## config.mk

```make
export PLATFORM = asap7
export DESIGN_NAME = mult_div_unit
export DESIGN_NICKNAME = d
export VERILOG_FILES = /design/src/rtl/mult_div_unit.sv
export SDC_FILE = /design/constraint.sdc
export NUM_CORES = 1
export LEC_CHECK = 0
export BUFFER_PORTS_ARGS = -buffer_cell BUFx2_ASAP7_75t_R
export CORE_MARGIN = 1
export CORE_UTILIZATION = 55
export CORNER = BC
export CTS_BUF_LIST = BUFx4_ASAP7_75t_R
export DETAILED_ROUTE_END_ITERATION = 16
export HOLD_SLACK_MARGIN = 3.0
export PLACE_DENSITY = 0.8
export SETUP_SLACK_MARGIN = 2.0
export SLEW_MARGIN = 0
export SYNTH_ARGS = -nofsm -noshare
export SYNTH_HDL_FRONTEND = slang
export SYNTH_SLANG_ARGS = --single-unit
export TNS_END_PERCENT = 30
```

## constraint.sdc

```tcl
# times in ps, capacitances in fF
create_clock -name clk -period 1375 [get_ports clk]
set_clock_uncertainty 15 [all_clocks]
set_input_delay 137.5 -clock clk [delete_from_list [all_inputs] [get_ports clk]]
set_output_delay 137.5 -clock clk [all_outputs]
set_load 2 [all_outputs]
```

## src/rtl/mult_div_unit.sv

```systemverilog
// +----------------------------------------------------------------------------+
// | mult_div_unit: iterative radix-2 multiply / restoring divide, HI/LO out.   |
// | Revision: 1.0                                                              |
// +----------------------------------------------------------------------------+
`default_nettype none

module mult_div_unit #(
  parameter int WIDTH = 32
) (
  input  logic             clk,
  input  logic             reset,
  input  logic             start,
  input  logic [1:0]       op,
  input  logic [WIDTH-1:0] a,
  input  logic [WIDTH-1:0] b,
  output logic             busy,
  output logic             done,
  output logic             div_zero,
  output logic [WIDTH-1:0] hi,
  output logic [WIDTH-1:0] lo
);

  typedef enum logic [1:0] {
    IDLE      = 2'd0,
    RUN       = 2'd1,
    FINISH    = 2'd2,
    FINISH_DZ = 2'd3
  } state_t;

  localparam int             CW   = $clog2(WIDTH);
  localparam logic [CW-1:0]  LAST = CW'(WIDTH - 1);

  state_t           state;
  logic [CW-1:0]    count;
  logic             is_div;
  logic             neg_a;
  logic             neg_b;
  logic [WIDTH-1:0] opb;
  logic [WIDTH-1:0] quo;
  logic [2*WIDTH:0] acc;
  logic [WIDTH:0]   rem;

  logic             op_signed;
  logic [WIDTH-1:0] mag_a;
  logic [WIDTH-1:0] mag_b;

  logic [WIDTH:0]     mul_sum;
  logic [2*WIDTH:0]   acc_step;
  logic [WIDTH+1:0]   div_ext;
  logic [WIDTH+1:0]   div_diff;
  logic               div_neg;
  logic [WIDTH:0]     rem_step;
  logic [WIDTH-1:0]   quo_step;
  logic [2*WIDTH-1:0] prod_fix;
  logic [WIDTH-1:0]   quo_fix;
  logic [WIDTH-1:0]   rem_fix;

  assign op_signed = ~op[0];
  assign mag_a     = (op_signed && a[WIDTH-1]) ? -a : a;
  assign mag_b     = (op_signed && b[WIDTH-1]) ? -b : b;

  // Next iteration of both datapaths; the FINISH result is taken from the last step.
  always_comb begin
    mul_sum  = acc[2*WIDTH:WIDTH] + {1'b0, (acc[0] ? opb : {WIDTH{1'b0}})};
    acc_step = {1'b0, mul_sum, acc[WIDTH-1:1]};
    div_ext  = {rem, quo[WIDTH-1]};
    div_diff = div_ext - {2'b00, opb};
    div_neg  = div_diff[WIDTH+1];
    rem_step = div_neg ? div_ext[WIDTH:0] : div_diff[WIDTH:0];
    quo_step = {quo[WIDTH-2:0], ~div_neg};
    prod_fix = (neg_a ^ neg_b) ? -acc_step[2*WIDTH-1:0] : acc_step[2*WIDTH-1:0];
    quo_fix  = (neg_a ^ neg_b) ? -quo_step : quo_step;
    rem_fix  = neg_a ? -rem_step[WIDTH-1:0] : rem_step[WIDTH-1:0];
  end

  always_ff @(posedge clk) begin
    if (reset) begin
      state    <= IDLE;
      count    <= '0;
      is_div   <= 1'b0;
      neg_a    <= 1'b0;
      neg_b    <= 1'b0;
      opb      <= '0;
      quo      <= '0;
      acc      <= '0;
      rem      <= '0;
      busy     <= 1'b0;
      done     <= 1'b0;
      div_zero <= 1'b0;
      hi       <= '0;
      lo       <= '0;
    end else begin
      case (state)
        IDLE: begin
          if (start) begin
            div_zero <= 1'b0;
            is_div   <= op[1];
            neg_a    <= op_signed & a[WIDTH-1];
            neg_b    <= op_signed & b[WIDTH-1];
            count    <= '0;
            busy     <= 1'b1;
            if (op[1] && (b == '0)) begin
              state    <= FINISH_DZ;
              done     <= 1'b1;
              div_zero <= 1'b1;
            end else begin
              state <= RUN;
              opb   <= mag_b;
              acc   <= {{(WIDTH+1){1'b0}}, mag_a};
              quo   <= mag_a;
              rem   <= '0;
            end
          end
        end
        RUN: begin
          count <= count + 1'b1;
          acc   <= acc_step;
          rem   <= rem_step;
          quo   <= quo_step;
          if (count == LAST) begin
            state <= FINISH;
            done  <= 1'b1;
            if (is_div) begin
              hi <= rem_fix;
              lo <= quo_fix;
            end else begin
              hi <= prod_fix[2*WIDTH-1:WIDTH];
              lo <= prod_fix[WIDTH-1:0];
            end
          end
        end
        FINISH, FINISH_DZ: begin
          state <= IDLE;
          busy  <= 1'b0;
          done  <= 1'b0;
        end
        default: state <= IDLE;
      endcase
    end
  end

endmodule

`default_nettype wire

```

==> run metrics, run 1 <==
CP Launch Type input pin; full die area 720 sq um; Core Area 609 sq um; Fillers 3002; WP data required 1425 ps; Worst R2R Path Depth 13; setup bufs post-CTS 0; dpl cells 2849; final setup TNS 0 ps; status finished, final reports clean; CP Capture Type flip-flop; Hold Path Depth 1; wire per inst 2.92 um; worst setup path category input pin to flip-flop; largest net degree at the start of global routing 87; CP Max Fanout 52; Starting Density 55.7%; crit path time final 646 ps; sequential share of power 36.6%; hold_sp busy$_SDFFE_PP0P_; hold violation count in the final report 0; Die Wd 26.8 um; Overall Global Routing Usage 13.6%; pre-CTS setup slack 676 ps; clock network fraction of total power 24.3%; Critical Path AT 696 ps; Slew Limit Fails 0; # hold bufs at CTS 0; clock transition at the registers of the reported paths 13 ps; Final period util 47.0%; Max-slew headroom 30.9%; prevailing post-synth register cell DFFHQNx1; Mapped Cells 2719; reg2reg end hi[30]$_SDFFE_PP0P_; htree depth 2; Internal 0.577 mW; vias in the first global route 23600; Hold WS 21.0 ps; Seq/Total Area, Yosys 20.5%; VDD IR max 0.000822 V; grt ovf 0; Final setup viols 0; first-pass GRT wire length 12800 um; vias per cell 9.23; worst hold path class flip-flop to flip-flop; unrepaired setup endpoints after global routing no; Final GP Congestion 0.641; Hold EP busy$_SDFFE_PP0P_; Yosys warning count 1; # IOs 136; r2r setup slk 737 ps; Vert. Die Dim 26.8 um; CTS root buf BUFx4; Cell Area, Placed 340 sq um; DRC Markers 0; post_cts resized 0; detailed placer's ending HPWL 6360 um; fin nets 2783; # Max-Cap Violations 0; power density over the cells 2560 nW/um^2; final core utilization 57.1%; CTS Sinks 238; IO buf count 135; asr flop ratio synth 0%; syn avg cell area 0.125 sq um; Overall Power 0.889 mW; CTS tree done; finished layout cell area 347 sq um; syn_nets 2790; FMAX 1550 MHz; Sw Ratio 35.1%; Layout Cells excl Fill 2921; number of detailed-route iterations in the first pass 4; reg-to-reg critical path startpoint acc[0]$_SDFFE_PP0P_; final worst slack 729 ps; WL final 8530 um; Max Root-Sink Buffers 3; P&R area growth vs syn 2.39%; Lkg Pwr 239 nW; remaining antenna violation count 0; unique cell type count in the Yosys netlist 47; share of layout cells above drive strength 1 43.1%; Mapped Area 339 sq um; Worst-Margin Slew 221 ps; Site Rows 91; DR vias 27000; number of antenna repair diodes 0; number of synthesized register bits 238; latest clock arrival within the worst-skew pair 77 ps; Initial DRC Count 683; Net Sw Power 0.312 mW; logic gate share of total power 39.2%; CTS buffer count 43
==> kinds of logic after synthesis <==
family,Yosys count,share of synthesized area [%]
buffers and inverters,385,6.94
adders and majority gates,27,1.09
xor gates and xnor gates,309,14.6
AOI/OAI and AO/OA,962,35.0
and+or+nand+nor,798,21.9
DFF,238,20.5
==> layer usage <==
layer / vias to the layer above / part of all wire [%] / routed length, um / GRT usage (%)
M7: - / 0.035 / 3 / 0.0154
M4: 302 / 13 / 1130 / 2.89
M2: 14600 / 34 / 2910 / 31.7
M6: 4 / 0.023 / 2 / 0.0257
M5: 7 / 4.0 / 342 / 3.73
M3: 2191 / 48 / 4130 / 27.5
M1: 9802 / - / - / -
==> worst max-delay path: stages <==
cell and delay (ps):
BUFx2 13, OR5x1 41, OR4x1 38, OR5x1 44, OR3x1 27, OR2x2 21, OR3x1 27, OR3x1 36
OR3x1 32, OR3x1 33, OAI21x1 84, BUFx3 62, AOI211x1 39
==> worst max path at each step <==
stage                        start              endpoint  slack, ps  cells after the start
5_1_grt                       b[3]  acc[29]$_SDFFE_PP0P_        717                     13
4_1_cts                       b[3]  acc[29]$_SDFFE_PP0P_        752                     13
3_3_place_gp                  b[3]  quo[28]$_SDFFE_PP0P_        678                     13
2_1_floorplan  acc[0]$_SDFFE_PP0P_   hi[30]$_SDFFE_PP0P_        801                     21
3_5_place_dp                  b[3]  acc[29]$_SDFFE_PP0P_        676                     13
6_report                      b[3]  acc[29]$_SDFFE_PP0P_        729                     13
==> area by class of cell <==
class                   instances  area (sq um)  share of cell area [%]
flip-flops and latches        238          69.4                    20.0
repair buffers                149          11.1                    3.21
inverters                     184          8.09                    2.33
clock inverters                 9         0.583                   0.168
well taps                     182          5.31                    1.53
multi-input cells            2096           246                    70.9
clock buffers                  63          6.43                    1.85
==> cells in the final DEF, fill, tap and decap left out, types with 63 or more instances in the layout <==
cell      Yosys  final
AND2x2      215    215
OR3x1        87     86
DFFHQNx1    238    236
AND3x1      107    107
OA211x2     125    125
AOI211x1     98     98
XOR2x2       99     99
INVx1       183    182
BUFx4         0     63
AO21x1      249    249
NAND2x1     118    117
XNOR2x2     209    209
OA21x2      168    168
BUFx2       178    134
NOR2x1       81     81
==> registers in the layout, indices dropped and copies added (netlist names) <==
name / flops
quo: 32
count: 5
state: 2
busy: 1
neg_a: 1
lo: 32
done: 1
neg_b: 1
acc: 64
div_zero: 1
opb: 32
is_div: 1
rem: 33
hi: 32
==> synthesized netlist by cell type (2+ instances only) <==
library cell    n  share of area, %
AO21x1        249               6.4
OR2x2          45               1.2
INVx1         183               2.4
AO221x1        25               1.1
BUFx6f          6              0.26
AND2x2        215               5.5
OA221x2         2              0.14
AOI22x1         7              0.30
AO31x2         24               1.6
AOI21x1        51               1.8
NOR3x1         11              0.52
OR4x1          25              0.75
OA21x2        168               5.1
AO211x2        16               1.1
NOR2x1         81               2.1
AND3x1        107               2.8
OA22x2          7              0.30
BUFx3          12              0.31
NAND3x1        16              0.76
AOI211x1       98               5.1
OA211x2       125               4.3
OR3x1          87               2.2
DFFHQNx1      238                20
AO22x1         13              0.50
AND4x1         50               1.5
OAI22x1        57               2.4
AO32x1         45               1.5
MAJx2          25              0.97
BUFx2         178               3.8
BUFx5           4              0.14
XNOR2x2       209               9.9
NAND2x1       118               3.0
AOI221x1       14              0.84
XOR2x2         99               4.7
OA222x2         2              0.10
FAx1            2              0.12
OA31x2         13              0.84
AND5x1         30               1.0
OR5x1          10              0.34
OAI21x1        45               1.5
==> power by group through the flow <==
stage / Combinational (mW) / Sequential (mW) / Clock, mW
2_1_floorplan: 0.334 / 0.309 / 0
3_3_place_gp: 0.339 / 0.332 / 0
3_5_place_dp: 0.344 / 0.333 / 0
4_1_cts: 0.344 / 0.325 / 0.215
5_1_grt: 0.359 / 0.327 / 0.225
6_report: 0.349 / 0.325 / 0.216
(Power assumes the default switching activity.)
==> run 2: changes to the inputs <==
==> constraint.sdc (replaced) <==
# times in ps, capacitances in fF
create_clock -name clk -period 625 [get_ports clk]
set_clock_uncertainty 15 [all_clocks]
set_input_delay 62.5 -clock clk [delete_from_list [all_inputs] [get_ports clk]]
set_output_delay 62.5 -clock clk [all_outputs]
set_load 2 [all_outputs]
==> run 2 against run 1 <==
  * Non-clock buffer count up 27
  * Final cell count rose by 0.79%
  * Sequential power increased by 120%
  * Design area rose by 0.75%
  * Worst setup slack worse by 660 ps
  * Highest routed layer unchanged
  * Routed wire length grew 2.1%
  * Total power is 120% higher
  * Die area unchanged
  * Count of clock-buffer cells in the layout decreased by 5
  * Via count increased by 0.70%
  * Core utilization is 0.43 points higher
==> run metrics, run 2 (synthesis results as in run 1) <==
VDD IR max 0.00174 V; P&R area growth vs syn 3.16%; full die area 720 sq um; Slew Limit Fails 0; Critical Path AT 597 ps; Die Wd 26.8 um; CTS root buf BUFx4; Max-slew headroom 0.656%; # IOs 136; Starting Density 55.7%; CP Max Fanout 24; Cell Area, Placed 343 sq um; FMAX 1810 MHz; detailed placer's ending HPWL 6550 um; WP data required 670 ps; wire per inst 2.96 um; Site Rows 91; Top reg by flops acc; commonest non-fill, non-tap cell in the layout AO21x1; max reg flops 64; final worst slack 72.3 ps; WL final 8700 um; Final setup viols 0; max incr delay on CP 66 ps; final setup TNS 0 ps; # Max-Cap Violations 0; CP max stage cell AND5x1; final core utilization 57.5%; Vert. Die Dim 26.8 um; status finished, final reports clean; Initial DRC Count 733; remaining antenna violation count 0; most frequent cells in the layout AO21x1, DFFHQNx1, AND2x2; WP buf/inv 2; Worst-Margin Slew 318 ps; Final period util 88.4%; share of layout cells above drive strength 1 43.6%; Overall Global Routing Usage 13.8%; fin nets 2810; Lkg Pwr 241 nW; DRC Markers 0; vias per cell 9.22; crit path time final 553 ps; vias in the first global route 23900; largest registers acc (64), rem (33); first-pass GRT wire length 12900 um; Hold WS 7.39 ps; hold violation count in the final report 0; Max Root-Sink Buffers 3; Crit path max-delay family simple AND/OR/NAND/NOR gates; pre-CTS setup slack 76.6 ps; worst hold path class input pin to flip-flop; finished layout cell area 350 sq um; clock transition at the registers of the reported paths 13 ps; CTS Sinks 238; worst-path cell chain INVx1, AND2x2, FAx1, INVx1, MAJx2, AO211x2, AOI21x1, OA31x2, OR4x2, AND5x1, AND5x1, AND5x1, AO21x1, XNOR2x2, OA211x2, AOI211x1; number of detailed-route iterations in the first pass 6; CTS buffer count 43; power density over the cells 5570 nW/um^2; unrepaired setup endpoints after global routing no; worst setup path category flip-flop to flip-flop; Core Area 609 sq um; largest net degree at the start of global routing 91; number of antenna repair diodes 0; grt ovf 0; latest clock arrival within the worst-skew pair 77 ps; IO buf count 135; Final GP Congestion 0.646; CTS tree done; CP Launch Type flip-flop; DR vias 27100; CP dominant cell by count AND5x1; CP Capture Type flip-flop; htree depth 2; post_cts resized 0
==> run 2: cell count changes in the layout (fill, tap and decap cells not counted), sizes merged <==
cell	before	now
BUF	212	234
INV	193	194
==> run 2: worst reg2reg max path, stage by stage (launching register included) <==
cell,delay [ps]
DFFHQNx1,51
INVx1,18
AND2x2,21
FAx1,21
INVx1,12
MAJx2,26
AO211x2,23
AOI21x1,23
OA31x2,35
OR4x2,49
AND5x1,55
AND5x1,67
AND5x1,45
AO21x1,17
XNOR2x2,25
OA211x2,23
AOI211x1,11
==> run 2: timing repair <==
item                                   4_1_cts  5_1_grt
setup buffers                                0        0
endpoints found under the hold margin        6        0
hold buffers                                 4        0
==> run 2: layout make-up <==
cell class,instances,area [sq um]
fill,3042,259
inverter,184,8.09
multi-input combinational,2096,246
timing repair buffer,176,14.2
clock inverter,10,0.642
clock buffer,58,5.92
tap,182,5.31
sequential,238,69.4
==> run 2: layer usage <==
metal	track usage (%)	routed length [um]	part of all wire, %
M5	3.93	355	4.1
M2	31.6	2940	34
M3	27.7	4180	48
M6	0.103	15	0.17
M7	0.0617	4	0.046
M4	3.87	1200	14
==> run 2: metrics by stage <==
| stage | power (mW) | cells |
|---|---|---|
| 6_report | 1.95 | 2944 |
| 5_1_grt | 2.00 | 2944 |
| 4_1_cts | 1.94 | 2943 |
| 3_5_place_dp | 1.50 | 2871 |
| 3_3_place_gp | 1.49 | 2871 |
| 2_1_floorplan | 1.41 | 2719 |
==> run 2: power breakdown <==
group | total, mW | internal [mW] | switching (mW)
sequential | 0.705 | 0.625 | 0.0795
clock | 0.455 | 0.224 | 0.230
combinational | 0.792 | 0.410 | 0.381
==> run 2: final timing paths <==
path,start,end,slack (ps),cells after the start
max,opb[0]$_SDFFE_PP0P_,lo[28]$_SDFFE_PP0P_,72,16
min,start,busy$_SDFFE_PP0P_,7,4
max reg2reg,opb[0]$_SDFFE_PP0P_,lo[28]$_SDFFE_PP0P_,72,16
min reg2reg,busy$_SDFFE_PP0P_,busy$_SDFFE_PP0P_,21,1
==> run 3: changes to the inputs <==
==> constraint.sdc (replaced) <==
# times in ps, capacitances in fF
create_clock -name clk -period 660 [get_ports clk]
set_clock_uncertainty 15 [all_clocks]
set_input_delay 66 -clock clk [delete_from_list [all_inputs] [get_ports clk]]
set_output_delay 66 -clock clk [all_outputs]
set_load 2 [all_outputs]
==> run 3 against run 2 <==
  * The run now ends with slew limit unresolved
  * Design area decreased by 0.21%
  * Non-clock buffer count down 12
  * Worst setup slack improved by 33 ps
  * Sequential power decreased by 5.1%
  * First-iteration DRC count fell by 2.7%
  * Via count shrank 0.41%
  * Final cell count barely moved
  * Flip-flop and latch count unchanged
  * Maximum frequency decreased by 0.39%
  * Global-route usage down 0.064 points
  * Clock power rose by 1%
==> run metrics, run 3 (synthesis results as in run 1) <==
status finished with violations; failing checks slew limit; hold_sp reset; Final setup viols 0; FMAX 1800 MHz; CTS Sinks 238; WP data required 703 ps; worst setup path category flip-flop to flip-flop; vias in the first global route 23800; fin nets 2799; commonest non-fill, non-tap cell in the layout AO21x1; GR Util M3 27.7%; grt M4 use 3.70%; Worst-Margin Slew 424 ps; CTS root buf BUFx4; detailed placer's ending HPWL 6440 um; hold violation count in the final report 0; full die area 720 sq um; Hold Path Depth 3; WL final 8580 um; Vert. Die Dim 26.8 um; crit path time final 555 ps; max reg flops 64; first-pass GRT wire length 12900 um; Initial DRC Count 713; P&R area growth vs syn 2.94%; Cell Area, Placed 342 sq um; Core Area 609 sq um; Top reg by flops acc; Starting Density 55.7%; Overall Global Routing Usage 13.7%; grt ovf 0; Max-slew headroom -32.4%; M2 GRT Util 31.7%; most frequent cells in the layout AO21x1, DFFHQNx1, AND2x2; Site Rows 91; unrepaired setup endpoints after global routing no; Overall Power 1.88 mW; r2r setup slk 105 ps; Critical Path AT 598 ps; latest clock arrival within the worst-skew pair 77 ps; number of detailed-route iterations in the first pass 4; worst hold path class input pin to flip-flop; vias per cell 9.19; final setup TNS 0 ps; Slew Limit Fails 51; number of antenna repair diodes 0; Worst R2R Path Depth 16; # IOs 136; Lkg Pwr 240 nW; largest registers acc (64), rem (33); finished layout cell area 349 sq um; CTS tree done; reg-to-reg critical path startpoint opb[0]$_SDFFE_PP0P_; reg2reg end lo[30]$_SDFFE_PP0P_; CP Capture Type flip-flop; Die Wd 26.8 um; htree depth 2; Final GP Congestion 0.635; Top Usage Layer GRT M2; post_cts resized 0; IO buf count 135; # Max-Cap Violations 0; Hold EP hi[27]$_SDFFE_PP0P_; share of layout cells above drive strength 1 43.6%; wire per inst 2.92 um; largest net degree at the start of global routing 107; Hold WS 8.03 ps; CTS buffer count 44; clock transition at the registers of the reported paths 14 ps; remaining antenna violation count 0; CP Max Fanout 24; DRC Markers 0; final worst slack 105 ps; Final period util 84.1%; CP Launch Type flip-flop; DR vias 27000; pre-CTS setup slack 94.3 ps; Max Root-Sink Buffers 3; VDD IR max 0.00169 V; power density over the cells 5370 nW/um^2
## run 3: changes by cell type in the layout (fill, tap and decap cells not counted)
cell     before  now
INVx4         2    1
BUFx6f       10    4
BUFx4        58   64
INVx3         1    2
BUFx2       138  137
BUFx3        27   23
BUFx16f       1    0
INVx2         9   14
## run 3: layer usage
metal  routed length, um  vias up
M7                     0        -
M6                     6        0
M5                   316       10
M4                  1160      287
M3                  4180     2156
M2                  2920    14700
M1                     -     9841
## run 3: how the worst max path moves through the flow
stage | start | cells after the start | slack [ps] | to
2_1_floorplan | acc[0]$_SDFFE_PP0P_ | 21 | 86 | hi[30]$_SDFFE_PP0P_
3_3_place_gp | b[3] | 15 | 97 | opb[30]$_SDFFE_PP0P_
3_5_place_dp | b[3] | 15 | 94 | acc[6]$_SDFFE_PP0P_
4_1_cts | opb[0]$_SDFFE_PP0P_ | 16 | 113 | lo[30]$_SDFFE_PP0P_
5_1_grt | opb[0]$_SDFFE_PP0P_ | 16 | 96 | lo[30]$_SDFFE_PP0P_
6_report | opb[0]$_SDFFE_PP0P_ | 16 | 105 | lo[30]$_SDFFE_PP0P_
## run 3: worst max-delay path: stages, from the launching register on
cell and delay (ps):
DFFHQNx1 50, INVx1 16, AND2x2 21, FAx1 21, INVx1 12, MAJx2 26
AO211x2 23, AOI21x1 21, OA31x2 35, OR4x2 51, AND5x1 52, AND5x1 66
AND5x1 37, AO21x1 17, XNOR2x2 25, OA211x2 22, AOI211x1 11
## run 3: timing repair
action,CTS,global route
setup buffers,0,0
hold endpoints to repair,5,0
hold buffers,3,0
endpoints found under the setup margin,0,0
## run 3: cell type report
class / count / area (sq um)
inverters: 184 / 8.09
well taps: 182 / 5.31
fillers: 3060 / 260
clock buffers: 64 / 6.53
flip-flops and latches: 238 / 69.4
multi-input cells: 2096 / 246
repair buffers: 164 / 12.6
clock inverters: 15 / 0.919
## run 3: through the flow
step | instances | utilization, %
3_3_place_gp | 2861 | 56.1
5_1_grt | 2943 | 57.4
6_report | 2943 | 57.4
2_1_floorplan | 2719 | -
4_1_cts | 2943 | 57.4
3_5_place_dp | 2861 | 56.1
## run 3: power by group
group	total, mW	switching (mW)	internal [mW]
Sequential	0.669	0.0763	0.592
Combinational	0.747	0.357	0.390
Clock	0.461	0.226	0.236
Total	1.88	0.659	1.22
